<file path="config.mk">
export PLATFORM = ihp-sg13g2
export DESIGN_NAME = forward_ctrl
export DESIGN_NICKNAME = d
export VERILOG_FILES = /design/src/rtl/forward_ctrl.sv
export SDC_FILE = /design/constraint.sdc
export NUM_CORES = 1
export LEC_CHECK = 0
export BUFFER_PORTS_ARGS = -buffer_cell sg13g2_buf_2
export CAP_MARGIN = 15
export CORE_MARGIN = 24
export CORE_UTILIZATION = 45
export DETAILED_ROUTE_END_ITERATION = 6
export PLACE_DENSITY_LB_ADDON = 0.05
export SYNTH_ARGS = -nofsm -noshare
export SYNTH_HDL_FRONTEND = slang
export SYNTH_SLANG_ARGS = --single-unit
</file>
<file path="constraint.sdc">
create_clock -name clk_i -period 1.2 [get_ports clk_i]
set_clock_uncertainty 0.2 [all_clocks]
set_input_delay 0 -clock clk_i [delete_from_list [all_inputs] [get_ports clk_i]]
set_output_delay 0 -clock clk_i [all_outputs]
set_load 0.02 [all_outputs]
</file>
<file path="src/rtl/forward_ctrl.sv">
// forward_ctrl: EX operand forwarding selects and load-use stall control for a 5-stage pipeline.
// Ports:
//   clk_i, rst_i                  clock and synchronous active-high reset
//   id_valid_i                    ID stage holds a real instruction
//   id_rs_i, id_rt_i              ID source register numbers
//   id_uses_rt_i                  ID instruction reads rt
//   id_dst_i                      ID destination register
//   id_regwrite_i, id_memread_i   ID writes a register / is a load
//   flush_i                       kill the instruction entering EX
//   fwd_a_sel_o, fwd_b_sel_o      00 regfile, 01 EX/MEM, 10 MEM/WB
//   stall_o                       hold PC and IF/ID this cycle
//   stall_count_o                 saturating count of stall cycles
module forward_ctrl (
  input  logic        clk_i,
  input  logic        rst_i,
  input  logic        id_valid_i,
  input  logic [4:0]  id_rs_i,
  input  logic [4:0]  id_rt_i,
  input  logic        id_uses_rt_i,
  input  logic [4:0]  id_dst_i,
  input  logic        id_regwrite_i,
  input  logic        id_memread_i,
  input  logic        flush_i,
  output logic [1:0]  fwd_a_sel_o,
  output logic [1:0]  fwd_b_sel_o,
  output logic        stall_o,
  output logic [15:0] stall_count_o
);
  typedef struct packed {
    logic       valid;
    logic [4:0] rs;
    logic [4:0] rt;
    logic       uses_rt;
    logic [4:0] dst;
    logic       regwrite;
    logic       memread;
  } stage_t;
  stage_t ex_q, mem_q, wb_q, ex_d, id_s;
  logic [15:0] stall_cnt_q, stall_cnt_d;
  // MEM result wins over WB; register 0 is hardwired and never forwarded
  function automatic logic [1:0] fwd_sel(input stage_t ex, input stage_t mem, input stage_t wb, input logic [4:0] r);
    return !ex.valid ? 2'b00 :
           (mem.valid && mem.regwrite && mem.dst != 5'd0 && mem.dst == r) ? 2'b01 :
           (wb.valid && wb.regwrite && wb.dst != 5'd0 && wb.dst == r) ? 2'b10 : 2'b00;
  endfunction
  always_comb begin
    id_s = '{valid: id_valid_i, rs: id_rs_i, rt: id_rt_i, uses_rt: id_uses_rt_i,
             dst: id_dst_i, regwrite: id_regwrite_i, memread: id_memread_i};
    stall_o = id_valid_i && ex_q.valid && ex_q.memread && ex_q.dst != 5'd0 &&
              (ex_q.dst == id_rs_i || (id_uses_rt_i && ex_q.dst == id_rt_i)) && !flush_i;
    ex_d = (stall_o || flush_i) ? '0 : id_s;
    stall_cnt_d = (stall_o && stall_cnt_q != 16'hFFFF) ? stall_cnt_q + 16'd1 : stall_cnt_q;
    fwd_a_sel_o = fwd_sel(ex_q, mem_q, wb_q, ex_q.rs);
    fwd_b_sel_o = ex_q.uses_rt ? fwd_sel(ex_q, mem_q, wb_q, ex_q.rt) : 2'b00;
  end
  assign stall_count_o = stall_cnt_q;
  always_ff @(posedge clk_i) begin
    if (rst_i) begin
      ex_q        <= '0;
      mem_q       <= '0;
      wb_q        <= '0;
      stall_cnt_q <= '0;
    end else begin
      ex_q        <= ex_d;
      mem_q       <= ex_q;
      wb_q        <= mem_q;
      stall_cnt_q <= stall_cnt_d;
    end
  end
endmodule
</file>
**Word-level counts from Yosys, hierarchy flattened**

Cells that the tools add are included.

- Input port bits: 22
- Register bits after elaboration: 49
- Logic and storage cells: 51
- Output and inout port bits: 21

- Add/sub/neg operators: 1
- Muxes and demuxes: 7
- Equal/unequal tests: 7
- Reductions and logical operators: 22

Operators with widths:

| cell | number |
|---|---|
| 5-bit equality test | 6 |
| 16-bit by 1-bit adder with 16-bit output, second input constant | 1 |
| 16-bit inequality test, second input constant | 1 |
| 1-bit logical AND | 15 |
| 5-bit nonzero test | 3 |
| 2-bit two-way mux | 7 |
| 1-bit logical OR | 2 |
| 2-bit OR reduction | 1 |
| 1-bit logical NOT | 1 |

**Depth between registers and ports, before layout**

Gate-level depths: netlist of the first run.

- Word-level depth: 7
- Gate-level depth with buffers: 7
- Depth with buffers taken out: 5

**Worst setup path before layout of the first run**

OpenSTA, ideal clock, no wires.

- Path type: reg2reg
- From: register stall_cnt_q[4], in the netlist stall_count_o[4]
- To: register stall_cnt_q[10], in the netlist stall_count_o[10]
- Required time: 0.878 ns
- Library setup time: 0.122 ns
- Arrival time: 1.114 ns
- Stages on the path, launching flop included: 6
- Period minus slack after synthesis: 1.436 ns
- Path slack: -0.236 ns
- Path buffers: 0
- Path through: dfrbpq_1 > nand4_1 > nor2_1 > nand4_1 > nor4_1 > mux2_1

- Longest elaborated chain between the ends: 2
- Elaborated cells on any way between the ends: 3
- Classes of those cells: 1 x add/sub; 1 x eq/ne; 1 x reduce/logical

Ends and longest elaborated chain:

| item | RTL line | text |
|---|---|---|
| start: declaration | 39 | `logic [15:0] stall_cnt_q, stall_cnt_d;` |
| start signal: assignment | 67 | `stall_cnt_q <= stall_cnt_d;` |
| parallel branches: the longest is 2 deep, another holds 16-bit by 1-bit adder with 16-bit output | -- |  |

Several ways; the timed one is not identified.
A chain may end at the register's enable or synchronous reset.

**Worst setup path in the final report of the first run**

- From: register ex_q[3] (netlist bit)
- To: register stall_cnt_q[8], in the netlist stall_count_o[8]

- Longest elaborated chain between the ends: 6
- Elaborated cells on any way between the ends: 9
- Classes of those cells: 2 x eq/ne; 7 x reduce/logical

Ends and longest elaborated chain:

| item | RTL line | text |
|---|---|---|
| start: declaration | 38 | `stage_t ex_q, mem_q, wb_q, ex_d, id_s;` |
| start signal: assignment | 59 | `ex_q <= '0;` |
| start signal: assignment | 64 | `ex_q <= ex_d;` |
| 5-bit equality test | 50 | `(ex_q.dst == id_rs_i \|\| (id_uses_rt_i && ex_q.dst == id_rt_i)) && !flush_i;` |
| 1-bit logical AND | 50 |  |
| 1-bit logical OR | 50 |  |
| 1-bit logical AND (*) | 49 | `stall_o = id_valid_i && ex_q.valid && ex_q.memread && ex_q.dst != 5'd0 &&` |
| 1-bit logical AND (*) | 50 |  |
| 1-bit logical AND (*) | 52 | `stall_cnt_d = (stall_o && stall_cnt_q != 16'hFFFF) ? stall_cnt_q + 16'd1 : stall_cnt_q;` |

Mark *: on every way between the ends. The rest lies on a longest branch, timed or not.

==> flow_summary.toml, run 1 <==
[sta]
setup_ws_ns = -0.2692
rsz0062_at_grt = "true"
hold_viol_final = 0
period_share_pct = 122.4
fin_crit_ns = 1.469
maxSlewViolCount = 0
worst_pin_slew_ns = 0.1804
tns_ns = -8.647
hold_slack_ns = 0.01897
setup_violations = 40
drv_fanout = 0
slew_headroom_pct = 92.81
fmax_mhz = 680.6

[synth]
synthCells = 262
ys_ff_latch = 49
yosysUniqueCellTypes = 28
yosysWarnings = 1
yosysSeqAreaShare_pct = 53.18
netlist_area_sq_um = 4514
avgSynthCellArea_sq_um = 17.23

[global_routing]
grt_overflow = 0
grt_pass1_vias = 2347
grt_start_max_net_pins = 9
grt_pass1_wl_mm = 14.69
grt_util_all_layers_pct = 5.978
antenna_found_initial = 0

[clocking]
h-tree-depth = 3
path_clk_slew_ns = 0.05
insertion_delay_ns = 0.23
cts_max_path_buffers = 2
root_buffer = "buf_4"
cts_tree = "done"
cts_inserted_buffers = 9
clock_sinks = 49

[critical_path]
rr_worst_depth = 8
worst-r2r-setup-slack_ns = -0.27
start_kind = "flop"
required_ns = 1.11
critPathMaxFanout = 7
r2r_end = "stall_count_o[8]"
r2r-start = "ex_q[3]"
end_kind = "flop"
cp.arrival_ns = 1.38
path_class = "reg2reg"

[floorplan]
initial_utilization_pct = 47.85
die_x_microns = 148.2
taps = 0
coreArea_sq_um = 9435
row_count = 25
die-area_sq_um = 21950
die_h_microns = 148.2
io_pins = 43

[layout]
finalNonFillerCells = 455
drive_gt1_share_pct = 33.85
final.fill_count = 421
fin_area_sq_um = 6835
layout_common_cells = "52 x buf_2, 52 x buf_1, 49 x tiehi"
nets = 472
ff_latch_area_sq_um = 2451
final_util_pct = 72.44
diodes = 0
multi_input_area_sq_um = 2186
syn_to_final_growth_pct = 51.41

[power]
switchingPower_mw = 0.5140
pwr-share-seq_pct = 70.8
vdd_drop_max_uv = 8862
p_leak_nw = 210.1
p_total_mw = 3.202
power_frac_comb_pct = 8.3
p_int_mw = 2.687
power_switching_share_pct = 16.05
power.density_nw_per_um2 = 468.4
p_clk_share_pct = 20.9

[run_status]
status = "finished with violations"
violations = "negative setup slack"

[placement]
io_buffers = 42
hpwl_mm = 6.772
dp.cells = 405
placed_area_sq_um = 5815
pre_cts_ws_ns = -0.2884
gp_congestion = 0.5028

[routing]
vias = 2140
wirelength_mm = 9.214
ant_nets = 0
via_per_inst = 4.703
drc = 0
avgRoutedWirePerCell_microns = 20.25
drtIter0Drc = 125
dr.pass1.iters = 4

[min_path]
hold_end = "stall_count_o[12]"
hold_path.class = "in2reg"
whs_path_depth = 7
min-delay-start = "id_valid_i"

[job]
maxCapViolCount = 0
[synthesized netlist by cell type]
| master | instances | share of area [%] |
|---|---|---|
| nor3_1 | 8 | 1.6 |
| o21ai_1 | 3 | 0.60 |
| buf_2 | 3 | 0.60 |
| buf_1 | 7 | 1.1 |
| nor2b_1 | 24 | 4.8 |
| nor3_2 | 1 | 0.36 |
| mux2_1 | 11 | 4.4 |
| dfrbpq_1 | 49 | 53 |
| or3_2 | 2 | 0.64 |
| a221oi_1 | 1 | 0.32 |
| nand4_1 | 7 | 1.7 |
| nor2b_2 | 1 | 0.28 |
| nand2b_1 | 3 | 0.60 |
| tiehi | 1 | 0.16 |
| xnor2_1 | 8 | 2.6 |
| and3_1 | 3 | 0.84 |
| nor4_2 | 1 | 0.48 |
| or4_1 | 2 | 0.64 |
| nand2_1 | 7 | 1.1 |
| or3_1 | 1 | 0.28 |
| and2_1 | 3 | 0.60 |
| a21oi_1 | 3 | 0.60 |
| nor2_1 | 37 | 5.9 |
| a22oi_1 | 1 | 0.24 |
| nor4_1 | 17 | 4.1 |
| xor2_1 | 22 | 7.1 |
| inv_1 | 27 | 3.3 |
| nand3_1 | 9 | 1.8 |
[metal layers]
layer   GRT usage (%)  routed length (microns)  vias up
Metal3          9.100                     3865        8
Metal2          15.55                     5306      897
Metal4              0                       42        0
Metal5              0                        0        -
Metal1              -                        -     1235
[layout make-up]
type	count	area share (%)
Inverter	27	2.150
Timing Repair Buffer	139	22.33
Tie cell	49	5.203
Multi-Input combinational cell	175	31.99
Sequential cell	49	35.86
Clock inverter	7	0.5575
Clock buffer	9	1.911
[worst max path at each step]
stage                           startpoint  cells past startpoint                end
after floorplan           stall_count_o[3]                      5  stall_count_o[10]
after global placement             ex_q[3]                      6  stall_count_o[10]
after detailed placement           ex_q[3]                      6  stall_count_o[10]
after CTS                          ex_q[6]                      8   stall_count_o[9]
after global routing               ex_q[3]                      8            stall_o
final                              ex_q[3]                      8   stall_count_o[8]
[power groups by stage]
| stage | registers (mW) | logic [mW] | clock network (mW) |
|---|---|---|---|
| 5_1_grt | 2.26 | 0.292 | 0.766 |
| 3_5_place_dp | 2.29 | 0.176 | 0 |
| 2_1_floorplan | 2.29 | 0.104 | 0 |
| 4_1_cts | 2.26 | 0.247 | 0.699 |
| 3_3_place_gp | 2.29 | 0.173 | 0 |
| 6_report | 2.27 | 0.267 | 0.669 |
[repair_timing]
item,CTS,global route
setup endpoints to repair,40,40
hold endpoints to repair,33,0
setup buffers,8,6
hold buffers,21,0
pin swaps,20,25
gates resized for setup,48,28
[worst max-delay path: stages (launching register included)]
cell	delay, ns
dfrbpq_2	0.20
xor2_1	0.12
nor4_2	0.17
a22oi_1	0.13
buf_8	0.12
buf_8	0.08
buf_8	0.07
nor3_2	0.09
mux2_1	0.17
[flip-flops by register name, summed over array words and instances (netlist names)]
register       cells
mem_q              7
stall_count_o     16
ex_q              19
wb_q               7
[cell families (layout without fill, tap and decap cells)]
logic type / Yosys count / count (layout) / synth area share [%]
xor gates and xnor gates: 30 / 30 / 9.646
AOI/OAI and AO/OA: 8 / 8 / 1.768
DFF: 49 / 49 / 53.18
muxes: 11 / 11 / 4.421
buffers and inverters: 37 / 182 / 4.984
and+or+nand+nor: 126 / 126 / 25.84
other: 1 / 49 / 0.1608
Power figures use the tool's default switching activity.
==> run 2, diff against run 1 <==
BUFFER_PORTS_ARGS = not set   (was -buffer_cell sg13g2_buf_2)
DONT_BUFFER_PORTS = 1   (was not set)
==> flow_summary.toml, run 2 (synthesized netlist as in run 1, its figures left out) <==
[routing]
drt-metal2-wl_mm = 4.641
drc = 0
vias = 2076
avgRoutedWirePerCell_microns = 20.82
top_layer_used = "Metal4"
dr.pass1.iters = 4
wl_metal3_mm = 4.003
ant_nets = 0
metal4RoutedLength_microns = 37
via_per_inst = 4.978
wirelength_mm = 8.682
drtIter0Drc = 88

[global_routing]
grt_pass1_wl_mm = 14.04
grt_overflow = 0
antenna_found_initial = 0
grt_pass1_vias = 2217
grt_start_max_net_pins = 43
grt_util_all_layers_pct = 5.772

[sta]
rsz0062_at_grt = "true"
slew_headroom_pct = 91.80
drv_fanout = 0
worst_pin_slew_ns = 0.2056
setup_ws_ns = -0.2563
tns_ns = -8.276
maxSlewViolCount = 0
hold_slack_ns = -0.3894
fin_crit_ns = 1.456
period_share_pct = 121.4
fmax_mhz = 686.7
setup_violations = 40
hold_viol_final = 43

[floorplan]
die_h_microns = 148.2
io_pins = 43
die_x_microns = 148.2
die-area_sq_um = 21950
taps = 0
row_count = 25
initial_utilization_pct = 47.85
coreArea_sq_um = 9435

[layout]
layout_common_cells = "49 x tiehi, 42 x buf_1, 37 x dlygate4sd3_1"
final.fill_count = 432
final_util_pct = 69.19
fin_area_sq_um = 6528
diodes = 0
final_common_cell = "tiehi"
ff_latch_area_sq_um = 2457
syn_to_final_growth_pct = 44.61
nets = 434
regMostFlops = "ex_q"
drive_gt1_share_pct = 26.62
largest_reg_flops = 19
multi_input_area_sq_um = 2156

[critical_path]
cp.arrival_ns = 1.36
end_kind = "flop"
start_kind = "flop"
required_ns = 1.10
critPathMaxFanout = 4
path_class = "reg2reg"

[job]
maxCapViolCount = 0

[placement]
io_buffers = 0
pre_cts_ws_ns = -0.2327
placed_area_sq_um = 5325
hpwl_mm = 6.193
gp_congestion = 0.5084

[clocking]
cts_max_path_buffers = 2
root_buffer = "buf_4"
insertion_delay_ns = 0.23
cts_tree = "done"
cts_inserted_buffers = 9
h-tree-depth = 3
holdBufCountCts = 37
clock_sinks = 49
path_clk_slew_ns = 0.05

[run_status]
status = "finished with violations"
violations = "negative hold slack, negative setup slack"

[power]
vdd_drop_max_uv = 7907
power.density_nw_per_um2 = 481.7
p_leak_nw = 226.0
p_total_mw = 3.145

[min_path]
hold_path.class = "in2reg"
[run 2: cell types whose count changed in the layout (fill, tap and decap cells not counted), moves of 3 or more]
cell           before  now
dlygate4sd3_1      21   37
buf_2              52   11
dfrbpq_2           28   31
buf_8              11    5
buf_1              52   42
buf_4              11   14
nor3_2              8    5
dfrbpq_1           21   18
nor3_1              1    4
[run 2: area by class of cell]
cell class	count	share of cell area, %
clock buffers	9	2.001
clock inverters	7	0.5837
inverters	27	2.251
multi-input cells	175	33.02
flip-flops and latches	49	37.63
tie cells	49	5.447
repair buffers	101	19.07
[run 2: per-stage QoR]
| step | instances | hold slack [ns] |
|---|---|---|
| 2_1_floorplan | 310 | -0.1161 |
| 3_3_place_gp | 349 | -0.1270 |
| 3_5_place_dp | 349 | -0.1219 |
| 4_1_cts | 409 | -0.3791 |
| 5_1_grt | 417 | -0.4076 |
| 6_report | 417 | -0.3894 |
[run 2: layer usage]
metal | GRT usage, % | vias to the layer above
Metal5 | 0 | -
Metal2 | 13.79 | 910
Metal4 | 0 | 0
Metal3 | 9.729 | 8
Metal1 | - | 1158
[run 2: repair_timing]
item	in CTS	in global routing
setup buffers	7	8
resized for setup	51	17
endpoints found under the hold margin	49	40
setup endpoints to repair	40	40
pin swaps	26	24
[run 2: report_power, final]
part / internal (mW) / switching (mW)
clock: 0.294 / 0.370
combinational: 0.121 / 0.0922
sequential: 2.25 / 0.0183
total: 2.66 / 0.481
[run 2: final timing paths]
path	startpoint	to	slack [ns]	cells after the start
hold / removal	rst_i	stall_count_o[15]	-0.39	1
setup / recovery	stall_count_o[8]	stall_count_o[14]	-0.26	6
hold reg to reg	stall_count_o[15]	stall_count_o[15]	0.27	3
setup reg to reg	stall_count_o[8]	stall_count_o[14]	-0.26	6
[run 2: critical path: stages, from the launching register on]
cell	delay, ns
dfrbpq_2	0.19
nand4_1	0.16
buf_8	0.12
nor4_2	0.18
nand3_1	0.18
or3_1	0.18
a221oi_1	0.11
==> run 3, diff against run 2 <==
clock period = 1.3 ns   (was 1.2 ns; I/O delays follow)
==> flow_summary.toml, run 3 (synthesized netlist as in run 1, its figures left out) <==
[run_status]
status = "finished with violations"
violations = "negative setup slack"

[placement]
io_buffers = 0
placed_area_sq_um = 5318
pre_cts_ws_ns = -0.1462
hpwl_mm = 6.300
gp_congestion = 0.5024

[global_routing]
grt_pass1_vias = 2262
use_metal4_pct = 0
use_metal3_pct = 9.277
antenna_found_initial = 0
grt_use_metal2_pct = 16.23
grt.busiest_layer = "Metal2"
grt_pass1_wl_mm = 14.95
grt_util_all_layers_pct = 6.175
grt_start_max_net_pins = 28
grt_overflow = 0

[sta]
fmax_mhz = 703.7
drv_fanout = 0
setup_violations = 37
hold_slack_ns = 0.02433
maxSlewViolCount = 0
slew_headroom_pct = 92.03
setup_ws_ns = -0.1211
worst_pin_slew_ns = 0.1997
fin_crit_ns = 1.421
rsz0062_at_grt = "true"
hold_viol_final = 0
period_share_pct = 109.3

[clocking]
cts_max_path_buffers = 2
cts_tree = "done"
insertion_delay_ns = 0.24
root_buffer = "buf_4"
h-tree-depth = 3
path_clk_slew_ns = 0.05
clock_sinks = 49
cts_inserted_buffers = 9

[routing]
vias = 2129
avgRoutedWirePerCell_microns = 22.21
wirelength_mm = 9.593
via_per_inst = 4.928
drtIter0Drc = 104
ant_nets = 0
drc = 0
dr.pass1.iters = 4

[power]
vdd_drop_max_uv = 3916
power.density_nw_per_um2 = 440.1
p_leak_nw = 216.2

[critical_path]
worst-r2r-setup-slack_ns = -0.12
required_ns = 1.23
cp.arrival_ns = 1.35
critPathMaxFanout = 7
start_kind = "flop"
end_kind = "flop"
path_class = "reg2reg"

[layout]
drive_gt1_share_pct = 24.77
largest_reg_flops = 19
diodes = 0
layout_common_cells = "53 x buf_1, 49 x tiehi, 37 x dlygate4sd3_1"
syn_to_final_growth_pct = 48.23
final_common_cell = "buf_1"
nets = 449
fin_area_sq_um = 6692
regMostFlops = "ex_q"

[floorplan]
die-area_sq_um = 21950
initial_utilization_pct = 47.85
die_h_microns = 148.2
row_count = 25
die_x_microns = 148.2
taps = 0
io_pins = 43
coreArea_sq_um = 9435

[job]
maxCapViolCount = 0

[min_path]
hold_path.class = "in2reg"
run 3: cell types whose count changed in the layout (fill, tap and decap cells not counted):
cell and delta:
dfrbpq_2 -5, buf_4 -1, buf_2 -1, buf_1 +11, a21oi_2 -1, a21oi_1 +1, buf_8 +5, nor4_1 +1
dfrbpq_1 +5, nor4_2 -1, dlygate4sd2_1 +1
run 3: layer usage:
layer,wire (microns),vias to the layer above
Metal1,-,1187
Metal2,5282,913
Metal3,4150,29
Metal4,160,0
Metal5,0,-
run 3: per-stage QoR:
stage,utilization [%],setup TNS (ns),total power [mW],instances
6_report,70.92,-3.263,2.945,432
5_1_grt,70.92,-6.386,3.047,432
4_1_cts,68.67,-3.677,2.939,415
3_5_place_dp,56.37,-2.681,2.231,346
3_3_place_gp,56.37,-2.109,2.228,346
2_1_floorplan,-,-0.5467,2.206,310
run 3: report_power, final:
| group | switching, mW | internal [mW] | total (mW) |
|---|---|---|---|
| Combinational | 0.103 | 0.127 | 0.231 |
| Clock | 0.353 | 0.272 | 0.625 |
| Sequential | 0.0165 | 2.07 | 2.09 |
| Total | 0.473 | 2.47 | 2.95 |
run 3: final timing paths:
check                    start                 to  cells after the start
max                    ex_q[4]            ex_q[9]                      9
min                id_dst_i[2]            ex_q[4]                      3
max reg2reg            ex_q[4]            ex_q[9]                      9
min reg2reg  stall_count_o[11]  stall_count_o[11]                      3
run 3: worst max-delay path, stage by stage (launching register included):
cell and delay (ns):
dfrbpq_2 0.20, xor2_1 0.11, nor4_2 0.15, a22oi_1 0.10, buf_8 0.12, buf_1 0.07, o21ai_1 0.09, buf_4 0.15
buf_8 0.10, nor2_2 0.03
run 3: cell type report:
| class | count | area, sq um |
|---|---|---|
| fill | 442 | 2743 |
| sequential | 49 | 2448 |
| clock buffer | 9 | 130.6 |
| inverter | 27 | 147.0 |
| tie | 49 | 355.6 |
| clock inverter | 7 | 38.10 |
| multi-input combinational | 175 | 2139 |
| timing repair buffer | 116 | 1433 |
run 3: repair_timing:
action,CTS,global route
pin swaps,20,17
hold endpoints to repair,49,0
setup buffers,15,11
endpoints found under the setup margin,38,40
gates resized for setup,48,18
hold buffers,38,0
